$ cat src/rtl/irq_latch_4.sv
// Four-channel interrupt latch. Each channel captures request edges or levels,
// holds them until acknowledged, and flags a sticky overflow on a lost edge.

module irq_latch_4_lane #(
    parameter int EDGE = 1
) (
    input  logic clk,
    input  logic rst_n,
    input  logic req,
    input  logic clr,
    input  logic ovf_clr,
    output logic raw,
    output logic ovf
);
    logic req_q;
    logic set;

    // History keeps loading through reset so a line held high across
    // reset release is not mistaken for a fresh rising edge.
    always_ff @(posedge clk) begin
        req_q <= req;
    end

    assign set = (EDGE != 0) ? (req & ~req_q) : req;

    always_ff @(posedge clk) begin
        if (!rst_n) begin
            raw <= 1'b0;
            ovf <= 1'b0;
        end else begin
            raw <= set | (raw & ~clr);
            // A new overflow beats a same-cycle clear; level mode never overflows.
            if ((EDGE != 0) && set && raw && !clr)
                ovf <= 1'b1;
            else if (ovf_clr)
                ovf <= 1'b0;
        end
    end
endmodule

module irq_latch_4 #(
    parameter int EDGE = 1
) (
    input  logic       clk,
    input  logic       rst_n,
    input  logic [3:0] req,
    input  logic [3:0] mask,
    input  logic       ack,
    input  logic [1:0] ack_idx,
    input  logic       ovf_clr,
    output logic [3:0] pend,
    output logic       irq,
    output logic [3:0] ovf,
    output logic [2:0] pend_cnt
);
    localparam int NUM_LANES = 4;

    logic [NUM_LANES-1:0] raw;
    logic [NUM_LANES-1:0] clr;

    for (genvar i = 0; i < NUM_LANES; i++) begin : g_lane
        assign clr[i] = ack && (ack_idx == 2'(i));

        irq_latch_4_lane #(.EDGE(EDGE)) u_lane (
            .clk     (clk),
            .rst_n   (rst_n),
            .req     (req[i]),
            .clr     (clr[i]),
            .ovf_clr (ovf_clr),
            .raw     (raw[i]),
            .ovf     (ovf[i])
        );
    end

    // Masking only gates the view; latched events survive while masked.
    assign pend = raw & mask;
    assign irq  = |pend;

    always_comb begin
        pend_cnt = 3'd0;
        for (int i = 0; i < NUM_LANES; i++)
            pend_cnt = pend_cnt + {2'b00, pend[i]};
    end
endmodule

$ cat config.mk
export PLATFORM = ihp-sg13g2
export DESIGN_NAME = irq_latch_4
export DESIGN_NICKNAME = d
export VERILOG_FILES = /design/src/rtl/irq_latch_4.sv
export SDC_FILE = /design/constraint.sdc
export NUM_CORES = 1
export LEC_CHECK = 0
export BUFFER_PORTS_ARGS = -buffer_cell sg13g2_buf_2
export CORE_MARGIN = 20
export CORE_UTILIZATION = 24
export DETAILED_ROUTE_END_ITERATION = 8
export SLEW_MARGIN = 20
export SYNTH_ARGS = -nofsm -noshare
export SYNTH_HDL_FRONTEND = slang
export SYNTH_HIERARCHICAL = 1
export SYNTH_SLANG_ARGS = --single-unit
$ cat constraint.sdc
create_clock -name clk -period 2 [get_ports clk]
set_input_delay 0.6 -clock clk [delete_from_list [all_inputs] [get_ports clk]]
set_output_delay 0.6 -clock clk [all_outputs]
set_load 0.02 [all_outputs]
==> results by group, run 1 <==
Run status
  • Status: complete, no violations

Timing
  • Max-fanout violation count: 0
  • Fmax: 0.545 GHz
  • Skew final: 0.00276 ns
  • Final TNS setup: 0 ns
  • Final setup viols: 0
  • RSZ-0062 raised after global routing: false
  • Max-slew violations: 0
  • Fin crit share: 91.8%
  • Min Clock Period, post-route: 1.84 ns
  • Worst-Margin Slew: 0.156 ns
  • Slew HR: 93.8%
  • Final hold vios: 0

Logic synthesis
  • Cell Area, Synth: 1090 um2
  • Largest family of logic cells by synthesized area: simple AND/OR/NAND/NOR gates
  • Seq/Total Area, Yosys: 53.9%
  • Synth Flop Type: dfrbpq_1
  • Post-Syn Instances: 65
  • Yosys warning count: 7
  • Simple-Gate Fraction of Synth Area: 25.3%
  • Most common cell in the netlist: dfrbpq_1
  • Synth cell count leaders: 12 x dfrbpq_1, 8 x inv_1, 8 x nand2b_1
  • Post-synthesis mux area share: 0%
  • Synth top area cells: dfrbpq_1 54%, nand2b_1 6.7%, nand2b_2 5.3%
  • Post-synth cell types: 19
  • Top cell type's share of synthesized area: 53.9%
  • Compound-Gate Fraction of Synth Area: 10.1%
  • Avg Inst Size Synth: 16.8 um2
  • Xor/xnor share of the synthesized area: 3.99%
  • Post-synth top area cell: dfrbpq_1
  • #FFs+latches synth: 12

Worst setup path
  • Data required, critical path: 1.40 ns
  • Crit path capture type: output pin
  • Setup slack, reg-to-reg: 1.41 ns
  • Worst Path Max Fanout: 3
  • Worst setup path class: in2out
  • Crit start category: primary input
  • Worst r2r dst: g_lane[0].u_lane/ovf$_SDFFE_PN0P_
  • Cells on worst reg2reg path: 3
  • Reg2reg start: g_lane[0].u_lane/raw$_SDFF_PN0_
  • Crit path DAT: 1.24 ns

Routing
  • Vias/cell: 4.77
  • Routed wire length: 2180 um
  • Remaining antenna violation count: 0
  • Initial DRC Count: 10
  • Metal3 routed WL: 1090 um
  • Via Count: 482
  • Wire length on Metal2: 1090 um
  • Drt pass-1 iters: 2
  • DRC: 0
  • Wire per inst: 21.6 um
  • DR WL Metal4: 0 um

GRT
  • Number of global-route vias before repair: 531
  • Initial antenna violation count: 0
  • Tot GR Track Use: 2.77%
  • Gr ovfl total: 0
  • First-pass GRT wire length: 3280 um
  • Largest net degree at the start of global routing: 9

Min path
  • Worst Hold End: g_lane[1].u_lane/raw$_SDFF_PN0_
  • Worst hold path depth: 2
  • Worst hold path class: reg2reg
  • HP Start: g_lane[1].u_lane/raw$_SDFF_PN0_

Die
  • Core box area: 4320 um2
  • Die area: 11500 um2
  • Chip Height: 107 um
  • Die Wd: 107 um
  • Starting Density: 25.3%
  • Io pins: 26
  • Tap cells: 0
  • Std cell rows: 17

Power
  • Overall Power: 0.000466 W
  • Maximum VDD drop: 0.00115 V
  • Power Dens Cells: 332 nW/um2
  • Cell leakage power: 184 nW

Place
  • PortBufs: 25
  • Gp weighted congestion: 0.478
  • Detailed placer's ending HPWL: 1870 um
  • Cell Count Post-Placement: 98

Finish
  • ANT cells: 0
  • Final #Nets: 117
  • Post-route insts no fill: 101
  • Area Overhead vs Synth: 28.6%
  • Share of cells above drive strength 1: 32.7%

Clock tree
  • Clock latency on the worst-skew pair: 0.17 ns
  • CTS resizes: 0
  • Cts bufs inserted: 3
  • Clk Tree Root Cell: buf_2
  • CTS tree: built
  • Clock transition at path regs: 0.07 ns
  • Clk sinks: 12
  • Hold Buf Count CTS: 0
  • H-Tree Depth: 1
  • Post-CTS Setup Bufs: 0
  • CTS max path bufs: 2

Job
  • Max cap viols: 0
## placed cells by master, fill, tap and decap left out, types with 2 or more instances in the layout
cell type,n
a21oi_1,4
and2_1,6
and3_1,2
buf_2,28
dfrbpq_1,12
inv_1,8
nand2b_1,8
nand2b_2,4
nor3_1,3
o21ai_1,4
tiehi,12
xnor2_1,2
## kinds of logic after synthesis
| group | count (synthesis) |
|---|---|
| AO/OA/AOI/OAI | 11 |
| XOR/XNOR | 3 |
| buffers and inverters | 8 |
| flip-flops | 12 |
| other | 4 |
| AND/OR/NAND/NOR | 27 |
## critical path, cell delays in order
cell and delay, ns:
buf_2 0.06, nand4_1 0.15, a21o_1 0.15, a221oi_1 0.13, buf_2 0.14
## power by group
group / internal (W) / switching, W / total [W]
registers: 0.000331 / 0.00000397 / 0.000335
logic: 0.0000246 / 0.0000278 / 0.0000524
clock network: 0.0000301 / 0.0000488 / 0.0000791
total: 0.000386 / 0.0000806 / 0.000466
## final cells by class
| cell class | count | area [um2] |
|---|---|---|
| clock buffers | 3 | 27.2 |
| inverters | 8 | 43.5 |
| flip-flops and latches | 12 | 588 |
| fillers | 301 | 2920 |
| repair buffers | 25 | 227 |
| tie cells | 12 | 87.1 |
| multi-input cells | 41 | 430 |
## state kept, by name (all words and copies together), names as in the netlist
register	flops
g_lane.u_lane/raw	4
g_lane.u_lane/req_q	4
g_lane.u_lane/ovf	4
## worst max-delay path by stage
| stage | start | endpoint | slack [ns] | cells past startpoint |
|---|---|---|---|---|
| 2_1_floorplan | mask[2] | pend_cnt[1] | 0.21 | 3 |
| 3_3_place_gp | mask[0] | pend_cnt[1] | 0.22 | 5 |
| 3_5_place_dp | mask[0] | pend_cnt[1] | 0.17 | 5 |
| 4_1_cts | mask[0] | pend_cnt[1] | 0.17 | 5 |
| 5_1_grt | mask[0] | pend_cnt[1] | 0.13 | 5 |
| 6_report | mask[0] | pend_cnt[1] | 0.16 | 5 |
## per-layer routing
layer / vias up / track usage (%) / share of wire [%]
Metal2: 205 / 6.20 / 50
Metal3: 0 / 5.01 / 50
Metal4: 0 / 0 / 0
Metal1: 277 / - / -
Metal5: - / 0 / 0
## per-stage QoR
stage	utilization (%)	setup WS, ns	instance area, um2	hold WS [ns]
after detailed placement	31.8	0.173	1380	0.307
after CTS	32.5	0.168	1400	0.328
final	32.5	0.165	1400	0.322
after global routing	32.5	0.130	1400	0.339
after global placement	31.8	0.216	1380	0.301
after floorplan	-	0.214	1150	0.281
Power figures use the tool's default switching activity.
==> run 2, diff against run 1 <==
- clock period: 2 -> 2.1 ns (I/O delays scaled with it)
==> results by group, run 2 (synthesis gave the netlist of run 1 again) <==
Power
  • Comb power frac: 11.3% (was 11.2%)
  • Maximum VDD drop: 0.00147 V (was 0.00115 V)
  • Sequential power share: 71.7% (was 71.8%)
  • Clock group share of total power: 17.1% (was 17.0%)
  • Power Dens Cells: 317 nW/um2 (was 332 nW/um2)
  • Net Sw Frac: 17.4% (was 17.3%)
  • Cell leakage power: 185 nW (was 184 nW)
  • Switching Power: 0.0000773 W (was 0.0000806 W)
  • Int Pwr: 0.000367 W (was 0.000386 W)

Die
  • Chip Height: 107 um (unchanged)
  • Tap cells: 0 (unchanged)
  • Die area: 11500 um2 (unchanged)
  • Starting Density: 25.3% (unchanged)
  • Core box area: 4320 um2 (unchanged)
  • Std cell rows: 17 (unchanged)
  • Die Wd: 107 um (unchanged)
  • Io pins: 26 (unchanged)

Worst setup path
  • Crit path capture type: output pin (unchanged)
  • Crit path DAT: 1.27 ns (was 1.24 ns)
  • Worst Path Max Fanout: 3 (unchanged)
  • Reg2reg start: g_lane[1].u_lane/req_q$_DFF_P_ (was g_lane[0].u_lane/raw$_SDFF_PN0_)
  • Crit start category: primary input (unchanged)
  • Worst setup path class: in2out (unchanged)
  • Data required, critical path: 1.47 ns (was 1.40 ns)
  • Worst setup startpoint: mask[0] (unchanged)

Clock tree
  • Post-CTS Setup Bufs: 0 (unchanged)
  • Clk sinks: 12 (unchanged)
  • Clock transition at path regs: 0.07 ns (about the same)
  • Hold Buf Count CTS: 0 (unchanged)
  • H-Tree Depth: 1 (unchanged)
  • CTS max path bufs: 2 (unchanged)
  • Cts bufs inserted: 3 (unchanged)
  • CTS tree: built (unchanged)
  • Clock latency on the worst-skew pair: 0.17 ns (about the same)
  • CTS resizes: 0 (unchanged)
  • Clk Tree Root Cell: buf_2 (unchanged)

Timing
  • Max-fanout violation count: 0 (unchanged)
  • Min Clock Period, post-route: 1.90 ns
  • Worst-Margin Slew: 0.161 ns (was 0.156 ns)
  • Final TNS setup: 0 ns (unchanged)
  • Final setup viols: 0 (unchanged)
  • Skew final: 0.00218 ns (was 0.00276 ns)
  • Max-slew violations: 0 (unchanged)
  • Final hold vios: 0 (unchanged)
  • Hold Worst Slack: 0.321 ns (was 0.322 ns)
  • Slew HR: 93.6% (was 93.8%)
  • Fmax: 0.527 GHz
  • RSZ-0062 raised after global routing: false (unchanged)
  • Fin crit share: 90.4%

Place
  • PortBufs: 25 (unchanged)
  • Gp weighted congestion: 0.478 (unchanged)
  • Detailed placer's ending HPWL: 1870 um (about the same)

Finish
  • Share of cells above drive strength 1: 32.7% (unchanged)
  • ANT cells: 0 (unchanged)
  • Biggest regs: g_lane.u_lane/ovf (4), g_lane.u_lane/raw (4), g_lane.u_lane/req_q (4) (unchanged)
  • Area Overhead vs Synth: 28.6% (unchanged)
  • Commonest cells after routing, fill and taps aside: 28 x buf_2, 12 x dfrbpq_1, 12 x tiehi (unchanged)
  • Final #Nets: 117 (unchanged)
  • Commonest non-fill, non-tap cell in the layout: buf_2 (unchanged)

GRT
  • Tot GR Track Use: 2.79% (was 2.77%)
  • Largest net degree at the start of global routing: 9 (unchanged)
  • Initial antenna violation count: 0 (unchanged)
  • First-pass GRT wire length: 3300 um (was 3280 um)
  • Gr ovfl total: 0 (unchanged)
  • Number of global-route vias before repair: 533 (was 531)

Min path
  • HP Start: g_lane[2].u_lane/raw$_SDFF_PN0_ (was g_lane[1].u_lane/raw$_SDFF_PN0_)
  • Worst hold path class: reg2reg (unchanged)

Routing
  • Routed wire length: 2150 um (was 2180 um)
  • DRC: 0 (unchanged)
  • Remaining antenna violation count: 0 (unchanged)
  • Initial DRC Count: 13 (was 10)
  • Via Count: 470 (was 482)
  • DR WL Metal4: 0 um (unchanged)
  • Drt pass-1 iters: 2 (unchanged)
  • Wire length on Metal2: 1090 um (about the same)
  • Wire per inst: 21.3 um (was 21.6 um)
  • Vias/cell: 4.65 (was 4.77)
  • Metal3 routed WL: 1060 um (was 1090 um)

Job
  • Max cap viols: 0 (unchanged)

Run status
  • Status: complete, no violations (unchanged)
run 2: cell counts in the layout (fill, tap and decap cells not counted):
Identical to the previous run, type by type.
run 2: area by class of cell:
class | instances | area (um2)
Fill cell | 299 | 2920
Sequential cell | 12 | 588
Multi-Input combinational cell | 41 | 430
Timing Repair Buffer | 25 | 227
Tie cell | 12 | 87.1
Inverter | 8 | 43.5
Clock buffer | 3 | 27.2
run 2: critical path: stages:
cell	delay [ns]
buf_2	0.06
nand4_1	0.15
a21o_1	0.15
a221oi_1	0.13
buf_2	0.14
run 2: power groups by stage:
stage               Sequential [W]  Clock [W]  Combinational, W
finish                    0.000319  0.0000759         0.0000501
CTS                       0.000318  0.0000805         0.0000502
global placement          0.000324          0         0.0000485
detailed placement        0.000325          0         0.0000500
floorplan                 0.000324          0         0.0000270
global route              0.000318  0.0000883         0.0000555
run 2: stage by stage:
| stage | cell area, um2 | util [%] | worst slack [ns] | std cells | total power [W] |
|---|---|---|---|---|---|
| 3_5_place_dp | 1380 | 31.8 | 0.213 | 98 | 0.000375 |
| 6_report | 1400 | 32.5 | 0.203 | 101 | 0.000445 |
| 5_1_grt | 1400 | 32.5 | 0.152 | 101 | 0.000462 |
| 3_3_place_gp | 1380 | 31.8 | 0.256 | 98 | 0.000373 |
| 2_1_floorplan | 1150 | - | 0.254 | 73 | 0.000351 |
| 4_1_cts | 1400 | 32.5 | 0.206 | 101 | 0.000449 |
run 2: worst paths after layout:
check,cells after the start,slack (ns),end
max reg2reg,3,1.50,g_lane[1].u_lane/ovf$_SDFFE_PN0P_
max,5,0.20,pend_cnt[1]
min,2,0.32,g_lane[2].u_lane/raw$_SDFF_PN0_
min reg2reg,2,0.32,g_lane[2].u_lane/raw$_SDFF_PN0_
run 2: routing by layer:
| metal | track usage (%) | vias to the layer above | part of all wire [%] |
|---|---|---|---|
| Metal4 | 0 | 0 | 0 |
| Metal3 | 5.01 | 0 | 49 |
| Metal1 | - | 277 | - |
| Metal2 | 6.29 | 193 | 51 |
| Metal5 | 0 | - | 0 |
==> run 3, diff against run 2 <==
- RECOVER_POWER: default -> 25
==> results by group, run 3 (synthesis gave the netlist of run 1 again) <==
Finish
  • Fillers: 300 (was 299)
  • Multi-input logic area: 430 um2 (unchanged)
  • Final #Nets: 117 (unchanged)
  • Biggest regs: g_lane.u_lane/ovf (4), g_lane.u_lane/raw (4), g_lane.u_lane/req_q (4) (unchanged)
  • Commonest non-fill, non-tap cell in the layout: buf_2 (unchanged)
  • Share of cells above drive strength 1: 27.7% (was 32.7%)
  • Util after Layout: 32.3% (was 32.5%)
  • ANT cells: 0 (unchanged)
  • Commonest cells after routing, fill and taps aside: 23 x buf_2, 12 x dfrbpq_1, 12 x tiehi (was 28 x buf_2, 12 x dfrbpq_1, 12 x tiehi)
  • Area Overhead vs Synth: 27.8% (was 28.6%)
  • Final instance area: 1390 um2 (was 1400 um2)
  • Sequential cell area: 588 um2 (unchanged)
  • Post-route insts no fill: 101 (unchanged)

Job
  • Max cap viols: 0 (unchanged)

Worst setup path
  • Worst setup path class: in2out (unchanged)
  • Worst Path Max Fanout: 3 (unchanged)
  • Data required, critical path: 1.47 ns (about the same)
  • Crit path DAT: 1.27 ns (about the same)
  • Crit start category: primary input (unchanged)
  • Crit path capture type: output pin (unchanged)

Routing
  • Wire per inst: 21.3 um (about the same)
  • DRC: 0 (unchanged)
  • Drt pass-1 iters: 2 (unchanged)
  • Routed wire length: 2150 um (about the same)
  • Remaining antenna violation count: 0 (unchanged)
  • Initial DRC Count: 13 (unchanged)
  • Via Count: 472 (was 470)
  • Vias/cell: 4.67 (was 4.65)

Die
  • Core box area: 4320 um2 (unchanged)
  • Tap cells: 0 (unchanged)
  • Die Wd: 107 um (unchanged)
  • Die area: 11500 um2 (unchanged)
  • Starting Density: 25.3% (unchanged)
  • Chip Height: 107 um (unchanged)
  • Io pins: 26 (unchanged)
  • Std cell rows: 17 (unchanged)

Timing
  • Final TNS setup: 0 ns (unchanged)
  • Worst-Margin Slew: 0.161 ns (about the same)
  • Fin crit share: 90.4% (about the same)
  • Skew final: 0.00189 ns (was 0.00218 ns)
  • Min Clock Period, post-route: 1.90 ns (about the same)
  • Fmax: 0.527 GHz (about the same)
  • Max-fanout violation count: 0 (unchanged)
  • RSZ-0062 raised after global routing: false (unchanged)
  • Slew HR: 93.6% (about the same)
  • Max-slew violations: 0 (unchanged)
  • Final setup viols: 0 (unchanged)
  • Final hold vios: 0 (unchanged)

Min path
  • Worst hold path class: reg2reg (unchanged)

Power
  • Overall Power: 0.000444 W (was 0.000445 W)
  • Power Dens Cells: 318 nW/um2 (was 317 nW/um2)
  • Maximum VDD drop: 0.00136 V (was 0.00147 V)
  • Cell leakage power: 185 nW (about the same)

Clock tree
  • Clk Tree Root Cell: buf_2 (unchanged)
  • Clk sinks: 12 (unchanged)
  • Post-CTS Setup Bufs: 0 (unchanged)
  • Clock transition at path regs: 0.07 ns (about the same)
  • Cts bufs inserted: 3 (unchanged)
  • CTS tree: built (unchanged)
  • H-Tree Depth: 1 (unchanged)
  • CTS max path bufs: 2 (unchanged)
  • Clock latency on the worst-skew pair: 0.17 ns (about the same)
  • Hold Buf Count CTS: 0 (unchanged)
  • CTS resizes: 0 (unchanged)

Place
  • PortBufs: 25 (unchanged)
  • Detailed placer's ending HPWL: 1870 um (unchanged)
  • Placed Area: 1380 um2 (unchanged)
  • Cell Count Post-Placement: 98 (unchanged)
  • Gp weighted congestion: 0.478 (unchanged)

GRT
  • Largest net degree at the start of global routing: 9 (unchanged)
  • Gr ovfl total: 0 (unchanged)
  • Number of global-route vias before repair: 533 (unchanged)
  • First-pass GRT wire length: 3300 um (unchanged)
  • Tot GR Track Use: 2.79% (unchanged)
  • Initial antenna violation count: 0 (unchanged)

Run status
  • Status: complete, no violations (unchanged)
-- run 3: cell types whose count changed in the layout (fill, tap and decap cells not counted) --
cell	delta
buf_2	-5
buf_1	+5
-- run 3: layout make-up --
cell class              instances  share of cell area, %
flip-flops and latches         12                   42.2
multi-input cells              41                   30.9
tie cells                      12                   6.25
inverters                       8                   3.12
clock buffers                   3                   1.95
repair buffers                 25                   15.6
-- run 3: path summary, 6_finish.rpt --
path | startpoint | endpoint | slack, ns | cells after the start
worst max-delay path | mask[0] | pend_cnt[1] | 0.20 | 5
worst min-delay path | g_lane[2].u_lane/raw$_SDFF_PN0_ | g_lane[2].u_lane/raw$_SDFF_PN0_ | 0.32 | 2
worst max register to register | g_lane[1].u_lane/req_q$_DFF_P_ | g_lane[1].u_lane/ovf$_SDFFE_PN0P_ | 1.50 | 3
worst min register to register | g_lane[2].u_lane/raw$_SDFF_PN0_ | g_lane[2].u_lane/raw$_SDFF_PN0_ | 0.32 | 2
-- run 3: metal layers --
metal   GRT usage [%]  up-vias  part of all wire, %  wire (um)
Metal5              0        -                    0          0
Metal1              -      277                    -          -
Metal2           6.29      195                   51       1090
Metal3           5.01        0                   49       1060
Metal4              0        0                    0          0
-- run 3: stage by stage --
step | setup slack [ns] | hold slack (ns)
finish | 0.203 | 0.321
global route | 0.152 | 0.340
detailed placement | 0.213 | 0.306
CTS | 0.206 | 0.328
floorplan | 0.254 | 0.281
global placement | 0.256 | 0.302
-- run 3: report_power, final --
| group | switching, W | internal [W] |
|---|---|---|
| Combinational | 0.0000266 | 0.0000225 |
| Sequential | 0.00000365 | 0.000315 |
| Clock | 0.0000469 | 0.0000287 |
-- run 3: worst max-delay path, stage by stage --
cell      delay (ns)
buf_2           0.06
nand4_1         0.15
a21o_1          0.15
a221oi_1        0.13
buf_2           0.14
